<file path="src/rtl/fetch_pkg.sv">
// fetch_pkg: definitions shared by the fetch sequencer and its instruction queue.
//   - ADDR_W / WORD_W / ENTRY_W : address, instruction word and queue entry widths
//   - fetch_state_e             : fetch FSM state encoding
//   - fetch_entry_t             : queue entry layout {word, pc, fault}, 97 bits
//   - word_align()              : clears the byte-offset bits of an address
package fetch_pkg;

   localparam int unsigned ADDR_W  = 64;
   localparam int unsigned WORD_W  = 32;
   localparam int unsigned ENTRY_W = WORD_W + ADDR_W + 1;

   typedef enum logic [1:0] {
      F_IDLE  = 2'd0,
      F_WAIT  = 2'd1,
      F_FLUSH = 2'd2,
      F_HALT  = 2'd3
   } fetch_state_e;

   typedef struct packed {
      logic [WORD_W-1:0] word;
      logic [ADDR_W-1:0] pc;
      logic              fault;
   } fetch_entry_t;

   function automatic logic [ADDR_W-1:0] word_align(input logic [ADDR_W-1:0] addr);
      return {addr[ADDR_W-1:2], 2'b00};
   endfunction

endpackage

</file>
<file path="src/rtl/fetch_queue.sv">
// fetch_queue: circular instruction queue between the fetch FSM and the decoder.
//   clk, rst          : clock, asynchronous active-high reset
//   flush             : empties the queue; overrides push and pop in the same cycle
//   push, push_entry  : write one entry at the tail (ignored when full)
//   pop               : remove the head entry (ignored when empty)
//   count             : number of valid entries
//   head_valid        : queue non-empty
//   head_entry        : head entry, all zeros while the queue is empty
module fetch_queue
   import fetch_pkg::*;
#(
   parameter int unsigned DEPTH = 4
) (
   input  logic                     clk,
   input  logic                     rst,
   input  logic                     flush,
   input  logic                     push,
   input  fetch_entry_t             push_entry,
   input  logic                     pop,
   output logic [$clog2(DEPTH):0]   count,
   output logic                     head_valid,
   output fetch_entry_t             head_entry
);

   localparam int unsigned PTR_W = $clog2(DEPTH);
   localparam logic [PTR_W:0] FULL_CNT = (PTR_W + 1)'(DEPTH);

   logic [PTR_W-1:0] wr_ptr_q, wr_ptr_d;
   logic [PTR_W-1:0] rd_ptr_q, rd_ptr_d;
   logic [PTR_W:0]   count_q, count_d;
   fetch_entry_t     mem_q [DEPTH];
   logic             do_push, do_pop;

   always_comb begin
      do_push  = push && (count_q != FULL_CNT) && !flush;
      do_pop   = pop && (count_q != '0) && !flush;
      wr_ptr_d = wr_ptr_q;
      rd_ptr_d = rd_ptr_q;
      count_d  = count_q;
      if (flush) begin
         wr_ptr_d = '0;
         rd_ptr_d = '0;
         count_d  = '0;
      end else begin
         // Pointers wrap naturally because DEPTH is a power of two.
         if (do_push) wr_ptr_d = wr_ptr_q + 1'b1;
         if (do_pop)  rd_ptr_d = rd_ptr_q + 1'b1;
         unique case ({do_push, do_pop})
            2'b10:   count_d = count_q + 1'b1;
            2'b01:   count_d = count_q - 1'b1;
            default: count_d = count_q;
         endcase
      end
   end

   always_ff @(posedge clk or posedge rst) begin
      if (rst) begin
         wr_ptr_q <= '0;
         rd_ptr_q <= '0;
         count_q  <= '0;
      end else begin
         wr_ptr_q <= wr_ptr_d;
         rd_ptr_q <= rd_ptr_d;
         count_q  <= count_d;
      end
   end

   // Storage needs no reset: nothing reads it while count_q is zero.
   always_ff @(posedge clk) begin
      if (do_push) mem_q[wr_ptr_q] <= push_entry;
   end

   always_comb begin
      count      = count_q;
      head_valid = (count_q != '0);
      head_entry = head_valid ? mem_q[rd_ptr_q] : '0;
   end

endmodule

</file>
<file path="src/rtl/fetch_sequencer.sv">
// fetch_sequencer: instruction fetch FSM, fetch PC and instruction queue.
//   clk, rst                        : clock, asynchronous active-high reset
//   redirect_valid, redirect_pc     : flush the queue and restart fetch at redirect_pc
//   mem_req, mem_addr               : single-outstanding fetch request, word aligned
//   mem_ack, mem_rdata, mem_err     : request completion, data and bus fault
//   inst_valid, inst_ready          : decoder handshake for the queue head
//   inst_word, inst_pc, inst_fault  : queue head contents, zero when inst_valid is low
// Configuration: define FETCH_PREFETCH_EN to let fetch run ahead until the queue is
// full; otherwise a new request is issued only when the queue is empty.
module fetch_sequencer
   import fetch_pkg::*;
#(
   parameter logic [63:0] RESET_PC    = 64'h0,
   parameter int unsigned QUEUE_DEPTH = 4
) (
   input  logic        clk,
   input  logic        rst,
   input  logic        redirect_valid,
   input  logic [63:0] redirect_pc,
   output logic        mem_req,
   output logic [63:0] mem_addr,
   input  logic        mem_ack,
   input  logic [31:0] mem_rdata,
   input  logic        mem_err,
   output logic        inst_valid,
   input  logic        inst_ready,
   output logic [31:0] inst_word,
   output logic [63:0] inst_pc,
   output logic        inst_fault
);

   localparam int unsigned CNT_W = $clog2(QUEUE_DEPTH) + 1;
   localparam logic [CNT_W-1:0] DEPTH_CNT = CNT_W'(QUEUE_DEPTH);

   fetch_state_e      state_q, state_d;
   logic [ADDR_W-1:0] fetch_pc_q, fetch_pc_d;
   logic [ADDR_W-1:0] addr_q, addr_d;

   logic              q_push;
   fetch_entry_t      q_entry;
   logic [CNT_W-1:0]  q_count;
   logic              q_head_valid;
   fetch_entry_t      q_head;
   logic              credit;

   // Credit is only evaluated in F_IDLE, where nothing is outstanding, so the
   // queue count alone decides whether another entry can be accepted.
   always_comb begin
`ifdef FETCH_PREFETCH_EN
      credit = (q_count < DEPTH_CNT);
`else
      credit = (q_count == '0);
`endif
   end

   always_comb begin
      state_d    = state_q;
      fetch_pc_d = fetch_pc_q;
      addr_d     = addr_q;
      q_push     = 1'b0;
      q_entry    = '0;
      unique case (state_q)
         F_IDLE: begin
            if (redirect_valid) begin
               fetch_pc_d = word_align(redirect_pc);
            end else if (credit) begin
               addr_d  = fetch_pc_q;
               state_d = F_WAIT;
            end
         end
         F_WAIT: begin
            if (redirect_valid) begin
               fetch_pc_d = word_align(redirect_pc);
               // Same-cycle ack completes the request; otherwise drain it first.
               state_d    = mem_ack ? F_IDLE : F_FLUSH;
            end else if (mem_ack) begin
               q_push = 1'b1;
               if (mem_err) begin
                  q_entry = '{word: '0, pc: addr_q, fault: 1'b1};
                  state_d = F_HALT;
               end else begin
                  q_entry    = '{word: mem_rdata, pc: addr_q, fault: 1'b0};
                  fetch_pc_d = fetch_pc_q + 64'd4;
                  state_d    = F_IDLE;
               end
            end
         end
         F_FLUSH: begin
            if (redirect_valid) fetch_pc_d = word_align(redirect_pc);
            if (mem_ack)        state_d    = F_IDLE;
         end
         F_HALT: begin
            if (redirect_valid) begin
               fetch_pc_d = word_align(redirect_pc);
               state_d    = F_IDLE;
            end
         end
         default: state_d = F_IDLE;
      endcase
   end

   always_ff @(posedge clk or posedge rst) begin
      if (rst) begin
         state_q    <= F_IDLE;
         fetch_pc_q <= word_align(RESET_PC);
         addr_q     <= '0;
      end else begin
         state_q    <= state_d;
         fetch_pc_q <= fetch_pc_d;
         addr_q     <= addr_d;
      end
   end

   always_comb begin
      mem_req    = (state_q == F_WAIT) || (state_q == F_FLUSH);
      mem_addr   = addr_q;
      inst_valid = q_head_valid;
      inst_word  = q_head.word;
      inst_pc    = q_head.pc;
      inst_fault = q_head.fault;
   end

   fetch_queue #(
      .DEPTH (QUEUE_DEPTH)
   ) u_queue (
      .clk        (clk),
      .rst        (rst),
      .flush      (redirect_valid),
      .push       (q_push),
      .push_entry (q_entry),
      .pop        (inst_ready),
      .count      (q_count),
      .head_valid (q_head_valid),
      .head_entry (q_head)
   );

endmodule
</file>
<file path="config.mk">
export PLATFORM = ihp-sg13g2
export DESIGN_NAME = fetch_sequencer
export DESIGN_NICKNAME = d
export VERILOG_FILES = /design/src/rtl/fetch_pkg.sv /design/src/rtl/fetch_queue.sv /design/src/rtl/fetch_sequencer.sv
export SDC_FILE = /design/constraint.sdc
export NUM_CORES = 1
export LEC_CHECK = 0
export BUFFER_PORTS_ARGS = -buffer_cell sg13g2_buf_1
export CORE_MARGIN = 20
export CORE_UTILIZATION = 53
export CTS_CLUSTER_SIZE = 5
export DETAILED_ROUTE_END_ITERATION = 16
export PLACE_DENSITY = 0.78
export SYNTH_ARGS = -nofsm -noshare
export SYNTH_HDL_FRONTEND = slang
export SYNTH_SLANG_ARGS = --single-unit
</file>
<file path="constraint.sdc">
create_clock -name clk -period 3.2 [get_ports clk]
set_input_delay 0.64 -clock clk [delete_from_list [all_inputs] [get_ports clk]]
set_output_delay 0.64 -clock clk [all_outputs]
set_load 0.03 [all_outputs]
</file>
### Word-level counts from Yosys, hierarchy flattened

Memories as Yosys holds them, arrays and structs flattened.
Cells that the tools add are included.

* register bits: 137
* memories kept: 1
* bits in writable memories: 388
* input port bits: 102

Memory list
* u_queue.mem_q: words 4, bits a word 97, rd ports 1, clocked after Yosys merged registers in 0, write ports 1, RTL line fetch_queue.sv:31 `fetch_entry_t mem_q [DEPTH];`

* bitwise gates (word level): 1
* equal/unequal tests: 13
* add/subtract/negate cells: 5
* multiplexer cells: 30
* reductions and logical operators: 16

Operator list (number)
* $mux 97: 5
* $mux 64: 4
* $pmux 64 s2: 1
* $add 64x3->64 const B: 1
* $mux 2: 12
* $ne 3x3->1 const B: 3
* $ne 2x2->1 const B: 4
* $pmux 2 s4: 1
* $eq 2x2->1 const B: 3
* $pmux 3 s2: 1
* $reduce_and 3->1: 2
* $reduce_bool 3->1: 2
* $mux 1: 5
* $reduce_and 5->1: 1
* $add 2x1->2 const B: 2
* $eq 2x1->1 const B: 2
* $logic_and 1x1->1: 4
* $reduce_bool 2->1: 2
* $add 3x1->3 const B: 1
* $logic_not 3->1: 1
* $mux 3: 1
* $reduce_or 3->1: 1
* $sub 3x1->3 const B: 1
* $logic_not 2->1: 1
* 4 further kinds: 4

### Logic depth before layout (Yosys ltp)

Gate-level depths: netlist of run 1.

* word-level depth: 8
* gate-level depth with buffers: 10
* gate-level depth less buffers: 5

### By module

Synthesis of run 1 repeated with hierarchy kept, for this count alone.

* cells, all modules: 1924
* area, all modules: 45656.8 sq um

Modules (own cells, without submodules)
* fetch_queue: cells an instance 1106, area each 32530.4 sq um, times used 1
* fetch_sequencer: cells an instance 818, area each 13126.5 sq um, times used 1

### Least setup slack after synthesis of run 1

Ideal clock, no wire load.

* kind: register -> output
* start point: register u_queue.rd_ptr_q[0]
* end point: output inst_word[10]
* stages on the path, launching flop included: 6
* required time: 2.560 ns
* data arrival time: 1.282 ns
* slack: 1.278 ns
* path through: dfrbpq_1 -> buf_1 -> buf_2 -> buf_1 -> mux4_1 -> and2_1

* word-level cells in the longest chain between the ends: 2

RTL lines
* start, declared: RTL line fetch_queue.sv:29 `logic [PTR_W-1:0] rd_ptr_q, rd_ptr_d;`
* start signal, assigned: RTL line fetch_queue.sv:63 `rd_ptr_q <= rd_ptr_d;`
* $mem_v2 4x97
* $mux 97: RTL line fetch_queue.sv:76 `head_entry = head_valid ? mem_q[rd_ptr_q] : '0;`
* end, declared: RTL line fetch_sequencer.sv:27 `output logic [31:0] inst_word,`

No other way between the ends.

### Worst setup path after layout of run 1

* start point: input redirect_valid
* end point: memory u_queue.mem_q[3][84] (netlist name)

* word-level cells in the longest chain between the ends: 6
* elaborated cells on any way between the ends: 9
* those cells by class: mux (6); reduce/logical (3)

RTL lines
* start, declared: RTL line fetch_sequencer.sv:18 `input logic redirect_valid,`
* $mux 1: RTL line fetch_sequencer.sv:72 `if (redirect_valid) begin`
* $mux 1: RTL line fetch_sequencer.sv:62 `unique case (state_q)`
* $logic_and 1x1->1 (2 in a row): RTL line fetch_queue.sv:35 `do_push = push && (count_q != FULL_CNT) && !flush;`
* $mux 1: RTL line fetch_queue.sv:70 `if (do_push) mem_q[wr_ptr_q] <= push_entry;`
* $mux 1 (implied by the code): RTL line fetch_queue.sv:70
* end, declared: RTL line fetch_queue.sv:31

Parallel ways exist; a longest one is shown, timed or not.

==> results of run 1 <==
==> cells by family (layout without fill, tap and decap cells) <==
kind of cell | count (synthesis) | in the layout | synth area share (%)
other | 2 | 384 | 0.0329
buffers and inverters | 273 | 708 | 5.09
AND/OR/NAND/NOR | 869 | 869 | 16.1
AO/OA/AOI/OAI | 503 | 503 | 10.8
multiplexers | 160 | 160 | 10.9
XOR/XNOR | 7 | 7 | 0.230
flip-flops | 513 | 513 | 56.9
==> state kept, by name, summed over array words and instances (netlist names) <==
signal and flops:
u_queue.wr_ptr_q 2, mem_addr 62, state_q 2, u_queue.rd_ptr_q 2
u_queue.mem_q 380, fetch_pc_q 62, u_queue.count 3
==> stage by stage <==
step	total power (uW)	setup WS [ns]	utilization [%]
3_3_place_gp	12200	0.391	59.8
3_5_place_dp	12300	0.211	59.8
5_1_grt	20900	0.440	67.0
6_report	20400	0.572	67.0
2_1_floorplan	11500	0.0797	-
4_1_cts	20400	0.501	67.0
==> layer usage <==
metal   vias to the layer above  track usage, %  share of wire (%)
Metal5                        -          0.0159              0.062
Metal1                     9815               -                  -
Metal2                     9195            28.4                 52
Metal4                        8           0.450                4.8
Metal3                      628            17.2                 43
==> area by class of cell <==
type / instances / area [um2] / share of cell area, %
repair buffers: 545 / 4040 / 7.37
multi-input cells: 1539 / 16800 / 30.6
clock buffers: 129 / 5850 / 10.7
flip-flops and latches: 513 / 25100 / 45.9
inverters: 33 / 180 / 0.328
clock inverters: 1 / 7.26 / 0.0132
tie cells: 384 / 2790 / 5.09
==> power groups by stage <==
stage | clock network, uW | logic, uW | registers (uW)
floorplan | 0 | 1330 | 10200
global placement | 0 | 2160 | 10000
detailed placement | 0 | 2200 | 10100
CTS | 8150 | 2220 | 10000
global route | 8410 | 2380 | 10100
finish | 8130 | 2220 | 10000
==> cells in the final DEF (no fill, tap or decap), types with 3 or more instances in the layout <==
cell and instances:
buf_1 519, dfrbpq_1 513, nand2_1 507, o21ai_1 427
tiehi 380, buf_16 129, and2_1 110, mux4_1 95
nor2_1 76, mux2_1 65, inv_1 33, nand3_1 33
a221oi_1 30, nand4_1 27, a21oi_1 26, nor3_1 26
buf_2 19, nand2b_1 18, a22oi_1 16, and4_1 13
and3_1 12, or2_1 10, nor4_1 9, or3_1 8
nor2b_1 8, buf_4 7, or4_1 6, xnor2_1 4
a21o_1 4, tielo 4, nor4_2 3, xor2_1 3
==> path summary, 6_finish.rpt <==
check | start | endpoint | slack (ns) | cells after the start
max in group asynchronous | rst | u_queue.count[2] | 1.75 | 5
min in group asynchronous | rst | fetch_pc_q[10] | 0.67 | 2
max | redirect_valid | u_queue.mem_q[3][84] | 0.57 | 11
max reg2reg | state_q[0] | u_queue.mem_q[3][84] | 0.79 | 10
min reg2reg | u_queue.mem_q[1][42] | u_queue.mem_q[1][42] | 0.28 | 2
min | u_queue.mem_q[1][42] | u_queue.mem_q[1][42] | 0.28 | 2
==> critical path, cell delays in order <==
cell and delay, ns:
buf_1 0.12, inv_1 0.17, and3_1 0.25, buf_1 0.20, nand4_1 0.72, buf_4 0.26, buf_2 0.11, buf_1 0.16
buf_1 0.11, nand2_1 0.05, o21ai_1 0.06
==> flow_summary.toml, run 1 <==
[setup_path]
cp.required_ns = 3.41
cp_max_fo = 8
endpoint_kind = "flop"
cp.arrival_ns = 2.84
crit_type = "primary input to flop"
start_kind = "primary input"

[worst_hold_path]
hp-class = "flop to flop"

[placed_design]
place.gp.congestion = 0.548
placed_cell_area_um2 = 48900
hpwl_um = 73200
numPortBuffers = 258
placed_cells = 3014

[synthesis]
ys.flop_type = "dfrbpq_1"
syn_area_per_cell_um2 = 19.0
ys_ff_latch = 513
yosysWarnings = 1
yosysTopAreaCell = "dfrbpq_1"
synth.distinct_cells = 34
synth_cells = 2327
yosysMostFrequentCell = "dfrbpq_1"
synthTopCellsByCount = "dfrbpq_1, nand2_1, o21ai_1"
ys_seq_area_share_pct = 56.9
synth_top_cell_area_share_pct = 56.9
syn-cell-area_um2 = 44200
ys_top_cells_by_area = "dfrbpq_1, o21ai_1, nand2_1"

[drt]
detail-route-antenna-nets = 0
viasPerCell = 6.25
wl_per_cell_um = 30.2
wl_um = 94800
drc = 0
drt_iter0_drc = 1196
routed-wl-metal4_um = 4560
wl_metal2_um = 49300
firstDrtPassIters = 5
num_vias = 19600
metal3_length_um = 40900

[sta]
drv_slew = 0
finalSetupViolCount = 0
fin_skew_ns = 0.0134
finalCritPeriodShare_pct = 82.1
timing.hold.ws_ns = 0.280
max_slew.worst_pin.slew_ns = 0.831
tns_ns = 0
hold_viol = 0
max_freq_mhz = 380
period_needed_ns = 2.63
slew_headroom_pct = 66.8
rsz0062_at_grt = "no"
drv_fanout = 1

[finish]
area_delta_synth_final_pct = 24.0
nFillCells = 3659
layout-drive-gt1-share_pct = 5.15
final_area_um2 = 54800
diodes = 0
final_cells = 3144
fin_nets = 3238

[die]
nWellTaps = 0
die_h_um = 329
ios = 265
start_util_pct = 54.0
die-width_um = 329
dieArea_um2 = 108000
coreArea_um2 = 81800
rows = 75

[clock_network]
numCtsBuffers = 120
cts_resized = 0
cts_buffer_depth = 3
ctsHoldBuffers = 0
clockRootBuffer = "buf_16"
insertion_delay_ns = 0.34
cts_setup_buffers = 0
h-tree-depth = 4
path_clk_slew_ns = 0.02
cts_tree = "built"
numClockSinks = 513

[power]
pwr-share-clk_pct = 40.0
ir_drop_uv = 11600
leakage_uw = 2.08
switching_share_pct = 19.7
switching_power_uw = 4020
intPower_uw = 16300
power.density_nw_per_um2 = 372
seqPwrFrac_pct = 49.2
p_comb_share_pct = 10.9

[grt]
grt_usage_pct = 11.2
grt-ovfl-total = 0
grt_pass1_wl_um = 143000
grt_pass1_vias = 19700
grt_antenna_before_repair = 0
grt_max_degree = 17

[outcome]
violations = "max-fanout violations"
status = "complete, but fails checks"

[job]
cap_violations = 0
Note: power is estimated with default switching activity, not from simulation.
==> run 2, diff against run 1 <==
ABC_AREA = 1   (was unset)
CORE_UTILIZATION = 59   (was 53)
PLACE_DENSITY = 0.82   (was 0.78)
clock period = 2.44 ns   (was 3.2 ns; I/O delays follow)
==> run 2 against run 1 <==
  * The flow still finishes with violations (max-fanout violations)
  * Combinational power grew to 3.6 times the previous value
  * Worst setup slack lost 0.42 ns
  * Global-route usage grew 1.3 points
  * Sequential power grew 56%
  * Synthesized cell count grew 28%
  * Sequential share of layout area shrank 2.0 points
  * Cell area grew 4.5%
  * Clock-buffer cell count is the same
  * Critical endpoint is now fetch_pc_q[41]
  * Critical path depth grew 2
  * Final cell count grew 23%
  * Clock skew shrank 0.0054 ns
==> flow_summary.toml, run 2 <==
[outcome]
status = "complete, but fails checks"
violations = "max-fanout violations"

[finish]
utilization_pct = 75.8
final_common_cell = "buf_1"
layout-drive-gt1-share_pct = 5.36
final_cell_mix = "buf_1, dfrbpq_1, a21oi_1, o21ai_1, nand2_1"
fin_nets = 3974
diodes = 0
area_delta_synth_final_pct = 25.6
largest_reg_flops = 380
final_cells = 3880
max_flop_register = "u_queue.mem_q"

[setup_path]
r2r_setup_slack_ns = 0.15
critPathBufInv = 1
crit_type = "flop to flop"
crit_path_max_incr_delay_ns = 0.27
endpoint = "fetch_pc_q[41]"
reg2reg_to = "fetch_pc_q[41]"
endpoint_kind = "flop"
cp_max_fo = 5
timing.rr.start = "fetch_pc_q[3]"
cp.arrival_ns = 2.50
cp.depth = 13
cp.required_ns = 2.65
timing.critical_path.max_delay_family = "simple AND/OR/NAND/NOR gates"
cp_cell_sequence = "nand3_1 > nor3_2 > nand4_1 > nor3_2 > nand4_1 > nor3_2 > nand4_1 > buf_2 > nor2b_2 > nand3_1 > xnor2_1 > nor2_1 > o21ai_1"
reg2reg_depth = 13
worstSetupStartpoint = "fetch_pc_q[3]"
start_kind = "flop"
slowest_stage = "nand4_1"

[drt]
drc = 0
wl_um = 99300
num_vias = 23200
wl_per_cell_um = 25.6
drt_iter0_drc = 1367
viasPerCell = 5.97
firstDrtPassIters = 5
detail-route-antenna-nets = 0

[sta]
tns_ns = 0
fin_skew_ns = 0.00794
slew_headroom_pct = 82.9
finalSetupViolCount = 0
max_freq_mhz = 437
hold_viol = 0
max_slew.worst_pin.slew_ns = 0.429
drv_slew = 0
period_needed_ns = 2.29
drv_fanout = 1
finalCritPeriodShare_pct = 93.8
rsz0062_at_grt = "no"
setup_slack_ns = 0.152

[die]
start_util_pct = 60.4
ios = 265
dieArea_um2 = 101000
coreArea_um2 = 75500
die-width_um = 318
nWellTaps = 0
rows = 72
die_h_um = 318

[power]
leakage_uw = 1.58
power.density_nw_per_um2 = 598
ir_drop_uv = 20100

[clock_network]
cts_tree = "built"
numCtsBuffers = 120
path_clk_slew_ns = 0.02
clockRootBuffer = "buf_16"
cts_buffer_depth = 3
insertion_delay_ns = 0.34
numClockSinks = 513
h-tree-depth = 4

[synthesis]
synthTopCellsByCount = "dfrbpq_1, a21oi_1, o21ai_1"
syn-cell-area_um2 = 45600
synth_comb_area_leader = "compound AO/OA/AOI/OAI gates"
yosysTopAreaCell = "dfrbpq_1"
ys_seq_area_share_pct = 55.1
yosysWarnings = 1
synth_compound_area_share_pct = 19.4
synth-xor-area-share_pct = 0.732
ys_ff_latch = 513
synth_cells = 2973
synth_top_cell_area_share_pct = 55.1
synthSimpleGateAreaFrac_pct = 17.0
synth_mux_area_share_pct = 0.358
ys.flop_type = "dfrbpq_1"
synth.distinct_cells = 31
ys_top_cells_by_area = "dfrbpq_1, a21oi_1, o21ai_1"
syn_area_per_cell_um2 = 15.3
yosysMostFrequentCell = "dfrbpq_1"

[placed_design]
placed_cells = 3748
post-place-ws_ns = 0.0681
place.gp.congestion = 0.567
hpwl_um = 75100
numPortBuffers = 258

[grt]
grt_antenna_before_repair = 0
grt_pass1_wl_um = 155000
grt_max_degree = 17
grt_pass1_vias = 22700
grt-ovfl-total = 0
grt_usage_pct = 12.5

[worst_hold_path]
whs_path_depth = 2
hp-class = "flop to flop"

[job]
cap_violations = 0
==> run 2: worst min-delay path by stage <==
stage                                 to                 start  slack, ns
finish              u_queue.mem_q[2][59]  u_queue.mem_q[2][59]       0.28
global route        u_queue.mem_q[2][31]  u_queue.mem_q[2][31]       0.29
CTS                 u_queue.mem_q[2][31]  u_queue.mem_q[2][31]       0.29
detailed placement  u_queue.mem_q[2][51]  u_queue.mem_q[2][51]       0.28
global placement    u_queue.mem_q[2][50]  u_queue.mem_q[2][50]       0.28
floorplan                 fetch_pc_q[55]        fetch_pc_q[55]       0.27
==> run 2: metal layers <==
metal	global-route usage [%]	up-vias	wire length [um]
Metal1	-	11600	-
Metal2	30.8	10700	50100
Metal3	19.9	826	44300
Metal4	0.526	2	4890
Metal5	0	-	3
==> run 2: logic make-up (layout without fill, tap and decap cells) <==
group	count (synthesis)	count (layout)
muxes	9	9
other	2	384
xor gates and xnor gates	23	23
and+or+nand+nor	972	972
AOI/OAI and AO/OA	949	949
DFF	513	513
buffers and inverters	505	1030
==> run 2: report_power, final <==
group | switching [uW] | internal (uW) | total (uW)
Sequential | 1000 | 14600 | 15600
Clock | 3030 | 7640 | 10700
Combinational | 5410 | 2600 | 8010
==> run 2: worst register-to-register path, stage delays in order, from the launching register on <==
cell	delay, ns
dfrbpq_1	0.20
nand3_1	0.18
nor3_2	0.16
nand4_1	0.27
nor3_2	0.13
nand4_1	0.18
nor3_2	0.13
nand4_1	0.25
buf_2	0.17
nor2b_2	0.09
nand3_1	0.13
xnor2_1	0.13
nor2_1	0.07
o21ai_1	0.06
==> run 2: final cells by class <==
| class | instances | area (um2) |
|---|---|---|
| multi-input cells | 1953 | 17100 |
| tie cells | 384 | 2790 |
| inverters | 261 | 1430 |
| fillers | 3064 | 18300 |
| clock buffers | 129 | 5850 |
| repair buffers | 639 | 4930 |
| flip-flops and latches | 513 | 25100 |
| clock inverters | 1 | 7.26 |
==> run 2: through the flow <==
step	instance area (um2)	power, uW	hold slack, ns
2_1_floorplan	48400	20500	0.267
3_3_place_gp	51300	23100	0.277
3_5_place_dp	51300	23400	0.281
4_1_cts	57200	34200	0.288
5_1_grt	57200	35500	0.294
6_report	57200	34200	0.285
==> run 2: repair_timing <==
item | in CTS | in global routing
hold buffers | 0 | 0
endpoints found under the hold margin | 0 | 0
endpoints found under the setup margin | 4 | 46
pin swaps | 0 | 3
setup buffers | 0 | 2
resized for setup | 3 | 8
